$ cat src/rtl/gt_usr_clk_rst_ctrl.sv
// TX user-clock MMCM reset sequencer and user-clock-ready qualifier, clocked by the free-running system clock.
// Optional feature: define GT_USR_CLK_LOCK_CNT_EN to add the saturating lock_loss_cnt_o output.
module gt_usr_clk_rst_ctrl #(
    parameter int NUMBER_OF_LANES     = 2,
    parameter int MASTER_LANE_ID      = 0,
    parameter int RST_HOLD_CYCLES     = 16,
    parameter int LOCK_TIMEOUT_CYCLES = 50000,
    parameter int SETTLE_CYCLES       = 256,
    parameter int MAX_RETRIES         = 7
) (
    input  logic                       clk_i,
    input  logic                       rst_n_i,
    input  logic                       start_i,
    input  logic [NUMBER_OF_LANES-1:0] tx_reset_done_i,
    input  logic [NUMBER_OF_LANES-1:0] tx_clk_lock_i,
    output logic [NUMBER_OF_LANES-1:0] tx_mmcm_reset_o,
    output logic [NUMBER_OF_LANES-1:0] usr_clk_ready_o,
    output logic                       fail_o,
    output logic                       lock_lost_o,
`ifdef GT_USR_CLK_LOCK_CNT_EN
    output logic [7:0]                 lock_loss_cnt_o,
`endif
    output logic [2:0]                 state_o
);

    localparam int HOLD_W   = (RST_HOLD_CYCLES > 1) ? $clog2(RST_HOLD_CYCLES) : 1;
    localparam int LOCK_W   = (LOCK_TIMEOUT_CYCLES > 1) ? $clog2(LOCK_TIMEOUT_CYCLES) : 1;
    localparam int SETTLE_W = (SETTLE_CYCLES > 1) ? $clog2(SETTLE_CYCLES) : 1;

    localparam logic [HOLD_W-1:0]   HOLD_LAST   = HOLD_W'(RST_HOLD_CYCLES - 1);
    localparam logic [LOCK_W-1:0]   LOCK_LAST   = LOCK_W'(LOCK_TIMEOUT_CYCLES - 1);
    localparam logic [SETTLE_W-1:0] SETTLE_LAST = SETTLE_W'(SETTLE_CYCLES - 1);
    localparam logic [2:0]          RETRY_LAST  = 3'(MAX_RETRIES - 1);

    typedef enum logic [2:0] {
        ST_IDLE      = 3'd0,
        ST_HOLD      = 3'd1,
        ST_WAIT_DONE = 3'd2,
        ST_WAIT_LOCK = 3'd3,
        ST_SETTLE    = 3'd4,
        ST_READY     = 3'd5,
        ST_FAIL      = 3'd6
    } state_e;

    state_e              state_q, state_d;
    logic [HOLD_W-1:0]   hold_cnt_q, hold_cnt_d;
    logic [LOCK_W-1:0]   lock_cnt_q, lock_cnt_d;
    logic [SETTLE_W-1:0] settle_cnt_q, settle_cnt_d;
    logic [2:0]          retry_q, retry_d;
    logic                mmcm_rst_q, mmcm_rst_d;
    logic                ready_q, ready_d;
    logic                fail_q, fail_d;
    logic                lost_q, lost_d;
    logic [1:0]          done_sync_q, lock_sync_q;
    logic                done_s, lock_s;

    // Only the master lane gates sequencing; the other lanes are intentionally ignored.
    logic unused_lanes;
    assign unused_lanes = ^{tx_reset_done_i, tx_clk_lock_i};

    always_ff @(posedge clk_i or negedge rst_n_i) begin
        if (!rst_n_i) begin
            done_sync_q <= 2'b00;
            lock_sync_q <= 2'b00;
        end else begin
            // NOTE: non-blocking assignments make the two stages shift rather than collapse into one flop.
            done_sync_q <= {done_sync_q[0], tx_reset_done_i[MASTER_LANE_ID]};
            lock_sync_q <= {lock_sync_q[0], tx_clk_lock_i[MASTER_LANE_ID]};
        end
    end

    assign done_s = done_sync_q[1];
    assign lock_s = lock_sync_q[1];

    always_comb begin
        // NOTE: every output of this block gets a default first, so no path can infer a latch.
        state_d = state_q;
        retry_d = retry_q;
        lost_d  = 1'b0;
        case (state_q)
            ST_IDLE: begin
                retry_d = '0;
                if (start_i) state_d = ST_HOLD;
            end
            ST_HOLD:      if (hold_cnt_q == HOLD_LAST) state_d = ST_WAIT_DONE;
            ST_WAIT_DONE: if (done_s) state_d = ST_WAIT_LOCK;
            ST_WAIT_LOCK: begin
                if (lock_s) begin
                    state_d = ST_SETTLE;
                end else if (lock_cnt_q == LOCK_LAST) begin
                    retry_d = retry_q + 3'd1;
                    state_d = (retry_q == RETRY_LAST) ? ST_FAIL : ST_HOLD;
                end
            end
            ST_SETTLE: begin
                if (!lock_s) begin
                    state_d = ST_HOLD;
                end else if (settle_cnt_q == SETTLE_LAST) begin
                    state_d = ST_READY;
                    retry_d = '0;
                end
            end
            ST_READY: begin
                if (!lock_s) begin
                    lost_d  = 1'b1;
                    state_d = ST_HOLD;
                end else if (!done_s) begin
                    state_d = ST_HOLD;
                end
            end
            ST_FAIL: state_d = ST_FAIL;
            default: state_d = ST_IDLE;
        endcase

        if (!start_i) begin
            state_d = ST_IDLE;
            retry_d = '0;
            lost_d  = 1'b0;
        end
    end

    // Counters restart on every state entry; each one exits its state at terminal count, so none wraps.
    assign hold_cnt_d   = (state_q == ST_HOLD && state_d == ST_HOLD) ? hold_cnt_q + 1'b1 : '0;
    assign lock_cnt_d   = (state_q == ST_WAIT_LOCK && state_d == ST_WAIT_LOCK) ? lock_cnt_q + 1'b1 : '0;
    assign settle_cnt_d = (state_q == ST_SETTLE && state_d == ST_SETTLE) ? settle_cnt_q + 1'b1 : '0;

    // Outputs are decoded from the next state so they change in the same cycle as state_o.
    assign mmcm_rst_d = !(state_d inside {ST_WAIT_LOCK, ST_SETTLE, ST_READY});
    assign ready_d    = (state_d == ST_READY);
    assign fail_d     = (state_d == ST_FAIL);

    always_ff @(posedge clk_i or negedge rst_n_i) begin
        if (!rst_n_i) begin
            state_q      <= ST_IDLE;
            hold_cnt_q   <= '0;
            lock_cnt_q   <= '0;
            settle_cnt_q <= '0;
            retry_q      <= '0;
            mmcm_rst_q   <= 1'b1;
            ready_q      <= 1'b0;
            fail_q       <= 1'b0;
            lost_q       <= 1'b0;
        end else begin
            state_q      <= state_d;
            hold_cnt_q   <= hold_cnt_d;
            lock_cnt_q   <= lock_cnt_d;
            settle_cnt_q <= settle_cnt_d;
            retry_q      <= retry_d;
            mmcm_rst_q   <= mmcm_rst_d;
            ready_q      <= ready_d;
            fail_q       <= fail_d;
            lost_q       <= lost_d;
        end
    end

`ifdef GT_USR_CLK_LOCK_CNT_EN
    logic [7:0] loss_cnt_q;

    always_ff @(posedge clk_i or negedge rst_n_i) begin
        if (!rst_n_i) begin
            loss_cnt_q <= 8'd0;
        end else if (lost_q && loss_cnt_q != 8'hFF) begin
            loss_cnt_q <= loss_cnt_q + 8'd1;
        end
    end

    assign lock_loss_cnt_o = loss_cnt_q;
`endif

    assign tx_mmcm_reset_o = {NUMBER_OF_LANES{mmcm_rst_q}};
    assign usr_clk_ready_o = {NUMBER_OF_LANES{ready_q}};
    assign fail_o          = fail_q;
    assign lock_lost_o     = lost_q;
    assign state_o         = state_q;

endmodule
$ cat config.mk
export PLATFORM = ihp-sg13g2
export DESIGN_NAME = gt_usr_clk_rst_ctrl
export DESIGN_NICKNAME = d
export VERILOG_FILES = /design/src/rtl/gt_usr_clk_rst_ctrl.sv
export SDC_FILE = /design/constraint.sdc
export NUM_CORES = 1
export LEC_CHECK = 0
export BUFFER_PORTS_ARGS = -buffer_cell sg13g2_buf_4
export CAP_MARGIN = 25
export CELL_PAD_IN_SITES_DETAIL_PLACEMENT = 0
export CELL_PAD_IN_SITES_GLOBAL_PLACEMENT = 1
export CORE_ASPECT_RATIO = 1.25
export CORE_MARGIN = 25
export CORE_UTILIZATION = 52
export DETAILED_ROUTE_END_ITERATION = 6
export GPL_ROUTABILITY_DRIVEN = 0
export PLACE_DENSITY = 0.95
export SYNTH_ARGS = -nofsm -noshare
export SYNTH_HDL_FRONTEND = slang
export SYNTH_SLANG_ARGS = --single-unit
$ cat constraint.sdc
create_clock -name clk_i -period 2.22 [get_ports clk_i]
set_input_delay 0.111 -clock clk_i [delete_from_list [all_inputs] [get_ports clk_i]]
set_output_delay 0.111 -clock clk_i [all_outputs]
set_load 0.005 [all_outputs]
==> results of run 1 <==
==> report_power, final <==
group	internal, W	total (W)	switching (W)
logic	0.0000118	0.0000297	0.0000178
clock network	0.000157	0.000321	0.000164
registers	0.00102	0.00103	0.00000350
total	0.00119	0.00138	0.000186
==> cell type report <==
class	count	area [µm²]
fillers	356	2770
repair buffers	29	323
flip-flops and latches	42	2060
clock inverters	6	32.7
inverters	16	87.1
multi-input cells	139	1440
clock buffers	9	131
==> metrics by stage <==
stage               util [%]  cells  worst slack [ns]
floorplan                  -    209             0.932
global placement        56.6    224             0.645
detailed placement      56.6    224             0.612
CTS                     59.5    241             0.592
global route            59.5    241             0.466
finish                  59.5    241             0.612
==> logic make-up after synthesis <==
group                     share of synthesized area [%]
and+or+nand+nor                                    23.0
DFF                                                55.0
buffers and inverters                              6.55
xor gates and xnor gates                           8.93
AOI/OAI and AO/OA                                  6.02
muxes                                             0.485
==> cell usage in the layout (no fill, tap or decap) <==
cell type	n
a21o_1	4
a21oi_1	3
a21oi_2	1
a221oi_1	4
a22oi_1	1
and2_1	3
and4_1	2
buf_1	14
buf_4	22
dfrbpq_1	42
dlygate4sd3_1	2
inv_1	22
mux2_1	1
nand2_1	16
nand2b_1	6
nand3_1	9
nand3b_1	3
nand4_1	6
nor2_1	17
nor2_2	1
nor2b_1	1
nor3_1	19
nor4_1	5
nor4_2	1
o21ai_1	7
or2_1	6
xnor2_1	10
xor2_1	13
==> state kept, by name, indices dropped and copies added, names as in the netlist <==
register	flops
lock_sync_q	2
settle_cnt_q	8
lock_lost_o	1
retry_q	3
done_sync_q	2
mmcm_rst_q	1
fail_o	1
lock_cnt_q	16
state_o	3
hold_cnt_q	4
ready_q	1
==> worst paths after layout <==
check	to	from	depth (start not counted)
min	lock_cnt_q[12]$_DFF_PN0_	rst_n_i	1
max reg2reg	mmcm_rst_q$_DFF_PN1_	lock_cnt_q[0]$_DFF_PN0_	7
max in group asynchronous	done_sync_q[1]$_DFF_PN0_	rst_n_i	4
min in group clk_i	mmcm_rst_q$_DFF_PN1_	start_i	3
min reg2reg	done_sync_q[1]$_DFF_PN0_	done_sync_q[0]$_DFF_PN0_	0
max	mmcm_rst_q$_DFF_PN1_	lock_cnt_q[0]$_DFF_PN0_	7
==> worst reg2reg max path, stage by stage (launching register included) <==
cell and delay (ns):
dfrbpq_1 0.24, nand3_1 0.15, nor2_2 0.14, nand4_1 0.20, a221oi_1 0.30, or2_1 0.20
buf_1 0.18, a21oi_2 0.08
==> metal layers <==
metal   share of wire (%)  wire length, µm  GRT usage [%]  up-vias
Metal1                  -                -              -      793
Metal2                 57             2870           11.4      638
Metal3                 41             2100           6.65       13
Metal4                1.9               94              0        0
Metal5                  0                0              0        -
==> impl_metrics.ini, run 1 <==
[final_layout]
insertedDiodeCount = 0
synthToLayoutAreaGrowth_pct = 8.79
nNetsFinal = 244
final_area_um2 = 4070
drive_gt1_share_pct = 10.4

[worst_setup_path]
worstPathRequired_ns = 2.33
crit_buf_inv = 1
path_delay_family = simple AND/OR/NAND/NOR gates
endpoint_kind = flop
critPathMaxStageDelay_ns = 0.30
startpoint_type = flop
path_cells = nand3_1 -> nor2_2 -> nand4_1 -> a221oi_1 -> or2_1 -> buf_1 -> a21oi_2
cp.arrival_ns = 1.71
critical_path_class = flop to flop
critical_path.max_fanout = 6
crit_slowest_cell = a221oi_1
reg2reg_slack_ns = 0.61

[routing]
wirelength_mm = 5.07
wl_per_cell_um = 21.0
num_vias = 1444
drtIter0Drc = 88
ant_nets = 0
drtPass1Iterations = 4
drc = 0
routed_via_density = 5.99

[clock_tree]
cts_root_buf = buf_4
cts_setup_buffers = 0
cts_hold_buf = 2
cts_buffer_depth = 2
clk-insertion-delay-late_ns = 0.22
clock-sinks = 42
htreeDepth = 3
cts_tree = built
cts_resized = 0
numCtsBuffers = 9
clk_pin_slew_ns = 0.04

[timing]
drv_slew = 0
max_freq_ghz = 0.622
rsz0062_at_grt = false
relSlewSlack_pct = 82.8
fin_crit_ns = 1.61
hold_viol = 0
holdWs_ns = 0.0880
drv_fanout = 0
tightest_slew_ns = 0.432
finalSetupViolCount = 0
tns_ns = 0
skew_ns = 0.00586
post-route-period-util_pct = 72.4

[grt]
grt_max_degree = 9
grt_pass1_vias = 1561
antenna_found_initial = 0
grt_first_pass_wirelength_mm = 9.09
grt_usage_pct = 4.38
grt_overflow = 0

[synthesis]
post-synth-top-count-cell = dfrbpq_1
yosysTopAreaCell = dfrbpq_1
avgSynthCellArea_um2 = 17.9
syn-num-nets = 216
synth-seq-area-share_pct = 55.0
ys.flop_type = dfrbpq_1
syn_area_um2 = 3740
yosysWarningCount = 1
synth.top_cells.by_area = dfrbpq_1 (55%), xor2_1 (5.0%), nor3_1 (4.6%), xnor2_1 (3.9%), nor2_1 (3.3%)
ys_types = 28
synth_cells = 209
yosysTopAreaCellShare_pct = 55.0
ys_ff_latch = 42
yosys-top-cells-count = dfrbpq_1 (42), nor3_1 (19), nor2_1 (17)

[placed_design]
post-dp-hpwl_mm = 3.85
place_area_um2 = 3870
port_buffers = 13

[power]
p_leak_nw = 192
p_per_area_nw_per_um2 = 339
power.total_w = 0.00138
irDropWorstVdd_mv = 3.32

[floorplanning]
tap_cells = 0
die_area_um2 = 18200
row_count = 24
die_h_um = 145
start_util_pct = 54.7
coreArea_um2 = 6840
fp.dieW_um = 126
io_pins = 16

[run_status]
status = finished clean

[min_path]
min_path_type = primary input to async pin

[run]
maxCapViolations = 0
Power figures use the tool's default switching activity.
==> run 2, diff against run 1 <==
--- a/config.mk
+++ b/config.mk
@@ -11,10 +11,10 @@
 export CELL_PAD_IN_SITES_GLOBAL_PLACEMENT = 1
 export CORE_ASPECT_RATIO = 1.25
 export CORE_MARGIN = 25
-export CORE_UTILIZATION = 52
+export CORE_UTILIZATION = 43
 export DETAILED_ROUTE_END_ITERATION = 6
 export GPL_ROUTABILITY_DRIVEN = 0
-export PLACE_DENSITY = 0.95
+export PLACE_DENSITY = 0.87
 export SYNTH_ARGS = -nofsm -noshare
 export SYNTH_HDL_FRONTEND = slang
 export SYNTH_SLANG_ARGS = --single-unit
==> constraint.sdc (replaced) <==
create_clock -name clk_i -period 1.4 [get_ports clk_i]
set_input_delay 0.07 -clock clk_i [delete_from_list [all_inputs] [get_ports clk_i]]
set_output_delay 0.07 -clock clk_i [all_outputs]
set_load 0.005 [all_outputs]
==> impl_metrics.ini, run 2 (synthesis gave the netlist of run 1 again) <==
[final_layout]
largest_register_ffs = 16
insertedDiodeCount = 0
drive_gt1_share_pct = 20.1
synthToLayoutAreaGrowth_pct = 21.7
top_register = lock_cnt_q
final_area_um2 = 4550
nNetsFinal = 281
layout_common_cells = buf_1 (43), dfrbpq_1 (41), buf_4 (23)
reg_top3 = lock_cnt_q (16), settle_cnt_q (8), hold_cnt_q (4)
final_common_cell = buf_1
fin_util_pct = 54.0

[run_status]
status = finished, violations left
violations = negative setup slack

[power]
p_per_area_nw_per_um2 = 482
p_leak_nw = 261
irDropWorstVdd_mv = 4.06
switching_share_pct = 13.6
power.total_w = 0.00219
p_int_w = 0.00189
seqPwrFrac_pct = 74.3
combPwrFrac_pct = 2.4
p_switching_w = 0.000298
p_clk_share_pct = 23.3

[grt]
grt_pass1_vias = 1605
grt_overflow = 0
grt_usage_pct = 3.93
grt_first_pass_wirelength_mm = 9.29
antenna_found_initial = 0
grt_max_degree = 9

[routing]
routed_via_density = 5.92
drc = 0
wl_metal2_mm = 3.22
drtIter0Drc = 107
top_layer_used = Metal5
dr_wl_metal4_um = 257
dr_wl_metal3_mm = 2.17
drtPass1Iterations = 4
wl_per_cell_um = 20.4
ant_nets = 0
wirelength_mm = 5.67
num_vias = 1645

[timing]
drv_slew = 0
fin_crit_ns = 1.41
relSlewSlack_pct = 90.1
skew_ns = 0.00420
fin_ws_ns = -0.00786
tightest_slew_ns = 0.249
post-route-period-util_pct = 101
hold_viol = 0
finalSetupViolCount = 2
rsz0062_at_grt = true
drv_fanout = 0
max_freq_ghz = 0.710

[floorplanning]
coreArea_um2 = 8430
die_h_um = 154
die_area_um2 = 20600
fp.dieW_um = 133
row_count = 27
start_util_pct = 44.4
io_pins = 16
tap_cells = 0

[clock_tree]
numCtsBuffers = 9
clk_pin_slew_ns = 0.05
cts_tree = built
htreeDepth = 3
cts_buffer_depth = 2
clk-insertion-delay-late_ns = 0.22
cts_root_buf = buf_4
clock-sinks = 42

[worst_setup_path]
endpoint_kind = flop
reg2reg_slack_ns = -0.008
critical_path.max_fanout = 4
worstPathRequired_ns = 1.50
cp.arrival_ns = 1.51
critical_path_class = flop to flop
startpoint_type = flop

[min_path]
min_path_type = primary input to async pin

[placed_design]
port_buffers = 13
place_area_um2 = 4090
post-dp-hpwl_mm = 4.10
pre_cts_ws_ns = 0.0241

[run]
maxCapViolations = 0
run 2: cell type report:
cell class | instances | area, µm²
clock buffers | 9 | 131
flip-flops and latches | 42 | 2060
fillers | 472 | 3880
multi-input cells | 139 | 1570
repair buffers | 66 | 670
inverters | 16 | 88.9
clock inverters | 6 | 32.7
run 2: routing by layer:
metal | track usage (%) | vias to the layer above
Metal2 | 11.1 | 737
Metal1 | - | 869
Metal4 | 0 | 2
Metal5 | 0 | -
Metal3 | 5.31 | 37
run 2: path summary, 6_finish.rpt:
kind | from | endpoint | cells past startpoint
hold reg to reg | lock_sync_q[0]$_DFF_PN0_ | lock_sync_q[1]$_DFF_PN0_ | 0
hold / removal | rst_n_i | state_o[0]$_DFF_PN0_ | 1
max in group asynchronous | rst_n_i | lock_cnt_q[4]$_DFF_PN0_ | 3
min in group clk_i | start_i | retry_q[1]$_DFFE_PN0P_ | 3
setup / recovery | lock_cnt_q[4]$_DFF_PN0_ | retry_q[0]$_DFFE_PN0P_ | 8
setup reg to reg | lock_cnt_q[4]$_DFF_PN0_ | retry_q[0]$_DFFE_PN0P_ | 8
run 2: timing repair:
action,in CTS,in global routing
hold endpoints to repair,2,0
setup endpoints to repair,0,21
hold buffers,2,0
setup buffers,0,9
gates resized for setup,0,30
run 2: power by group through the flow:
stage	Combinational, W	Clock [W]	Sequential [W]
finish	0.0000523	0.000510	0.00163
CTS	0.0000514	0.000530	0.00163
detailed placement	0.0000475	0	0.00165
floorplan	0.0000151	0	0.00165
global placement	0.0000466	0	0.00165
global route	0.0000583	0.000582	0.00163
run 2: per-stage QoR:
step | std cells | hold slack, ns | TNS [ns]
2_1_floorplan | 209 | 0.102 | 0
3_3_place_gp | 253 | 0.163 | 0
3_5_place_dp | 253 | 0.163 | 0
4_1_cts | 270 | 0.0381 | 0
5_1_grt | 278 | 0.0276 | -0.869
6_report | 278 | 0.0459 | -0.0134
run 2: worst max-delay path, stage by stage (launching register included):
cell and delay, ns:
dfrbpq_1 0.18, or2_1 0.11, nor4_2 0.17, buf_1 0.10, nand3_1 0.12, a221oi_1 0.24, buf_2 0.15, mux2_1 0.16
nor2_1 0.05
==> run 3, diff against run 2 <==
--- a/config.mk
+++ b/config.mk
@@ -14,6 +14,7 @@
 export CORE_UTILIZATION = 43
 export DETAILED_ROUTE_END_ITERATION = 6
 export GPL_ROUTABILITY_DRIVEN = 0
+export GPL_TIMING_DRIVEN = 0
 export PLACE_DENSITY = 0.87
 export SYNTH_ARGS = -nofsm -noshare
 export SYNTH_HDL_FRONTEND = slang
==> impl_metrics.ini, run 3 (synthesis gave the netlist of run 1 again) <==
[run_status]
status = finished, violations left
violations = negative setup slack

[routing]
routed_via_density = 5.92
wl_per_cell_um = 21.3
num_vias = 1664
drtIter0Drc = 119
wirelength_mm = 5.98
dr_wl_metal4_um = 289
drtPass1Iterations = 4
dr_wl_metal3_mm = 2.35
wl_metal2_mm = 3.32
ant_nets = 0
drc = 0

[timing]
rsz0062_at_grt = true
finalSetupViolCount = 16
drv_fanout = 0
drv_slew = 0
skew_ns = 0.00473
post-route-period-util_pct = 102
relSlewSlack_pct = 90.7
holdWs_ns = 0.0390
fin_ws_ns = -0.0338
max_freq_ghz = 0.697
tightest_slew_ns = 0.234
hold_viol = 0
fin_crit_ns = 1.43

[final_layout]
final_area_um2 = 4580
fillers = 457
layout.cells.non_filler = 281
top_register = lock_cnt_q
insertedDiodeCount = 0
synthToLayoutAreaGrowth_pct = 22.5
reg_top3 = lock_cnt_q (16), settle_cnt_q (8), hold_cnt_q (4)
fin_util_pct = 54.3
final_common_cell = buf_1
drive_gt1_share_pct = 21.4
nNetsFinal = 284
largest_register_ffs = 16
layout_common_cells = buf_1 (43), dfrbpq_1 (27), inv_1 (22), buf_4 (22), nand2_1 (16)

[floorplanning]
tap_cells = 0
row_count = 27
die_area_um2 = 20600
coreArea_um2 = 8430
die_h_um = 154
io_pins = 16
start_util_pct = 44.4
fp.dieW_um = 133

[run]
maxCapViolations = 0

[worst_setup_path]
r2r_cells = 10
reg2reg_slack_ns = -0.03
endpoint_kind = flop
critical_path_class = flop to flop
cp.arrival_ns = 1.55
critical_path.max_fanout = 8
worstPathRequired_ns = 1.51
cp-startpoint = lock_cnt_q[15]$_DFF_PN0_
r2r_start = lock_cnt_q[15]$_DFF_PN0_
startpoint_type = flop
worstReg2RegEnd = mmcm_rst_q$_DFF_PN1_
worstSetupEndpoint = mmcm_rst_q$_DFF_PN1_

[min_path]
min_path_type = primary input to flop

[clock_tree]
numCtsBuffers = 9
cts_root_buf = buf_4
clk-insertion-delay-late_ns = 0.23
cts_tree = built
cts_buffer_depth = 2
clk_pin_slew_ns = 0.04
clock-sinks = 42
htreeDepth = 3

[placed_design]
post-dp-hpwl_mm = 4.02
place_inst = 232
place_area_um2 = 3990
pre_cts_ws_ns = -0.403
port_buffers = 12

[power]
p_per_area_nw_per_um2 = 481
irDropWorstVdd_mv = 2.90
p_leak_nw = 265

[grt]
grt_first_pass_wirelength_mm = 9.55
grt_overflow = 0
grt_usage_pct = 4.16
grt_pass1_vias = 1669
antenna_found_initial = 0
grt_max_degree = 9
-- run 3: critical path: stages, from the launching register on --
cell      delay (ns)
dfrbpq_1        0.20
nand2_1         0.07
nor4_2          0.18
nand4_1         0.16
a221oi_1        0.23
buf_1           0.12
or2_1           0.09
buf_8           0.08
buf_16          0.07
buf_16          0.07
a21oi_2         0.05
-- run 3: how the worst min path moves through the flow --
stage	startpoint	depth (start not counted)	endpoint
after CTS	rst_n_i	1	state_o[2]$_DFF_PN0_
after detailed placement	tx_clk_lock_i[0]	1	lock_sync_q[0]$_DFF_PN0_
after global placement	tx_clk_lock_i[0]	1	lock_sync_q[0]$_DFF_PN0_
final	start_i	3	lock_lost_o$_DFF_PN0_
after floorplan	tx_reset_done_i[0]	0	done_sync_q[0]$_DFF_PN0_
after global routing	start_i	3	lock_lost_o$_DFF_PN0_
-- run 3: per-stage QoR --
stage	power, W	setup TNS (ns)
finish	0.00220	-0.242
global placement	0.00169	-1.69
global route	0.00226	-1.75
CTS	0.00221	-0.00958
detailed placement	0.00169	-5.22
floorplan	0.00166	0
-- run 3: routing by layer --
layer / track usage (%) / vias to the layer above / part of all wire, %
Metal3: 6.04 / 49 / 39
Metal1: - / 882 / -
Metal4: 0.179 / 2 / 4.8
Metal5: 0 / - / 0.38
Metal2: 11.0 / 731 / 56
-- run 3: layout make-up --
class | count | area, µm² | share of cell area (%)
Inverter | 16 | 87.1 | 1.90
Clock buffer | 9 | 131 | 2.85
Timing Repair Buffer | 57 | 582 | 12.7
Buffer | 12 | 160 | 3.49
Multi-Input combinational cell | 139 | 1500 | 32.8
Sequential cell | 42 | 2080 | 45.5
Clock inverter | 6 | 32.7 | 0.713
-- run 3: what timing repair did --
item,in CTS,in global routing
setup buffers,23,11
hold endpoints to repair,2,1
endpoints found under the setup margin,33,33
pin swaps,14,9
gates resized for setup,25,11
hold buffers,2,1
gates cloned,0,0
-- run 3: report_power, final --
group | internal (W) | switching, W | total [W]
Sequential | 0.00163 | 0.00000592 | 0.00163
Clock | 0.000249 | 0.000268 | 0.000517
Combinational | 0.0000211 | 0.0000324 | 0.0000535
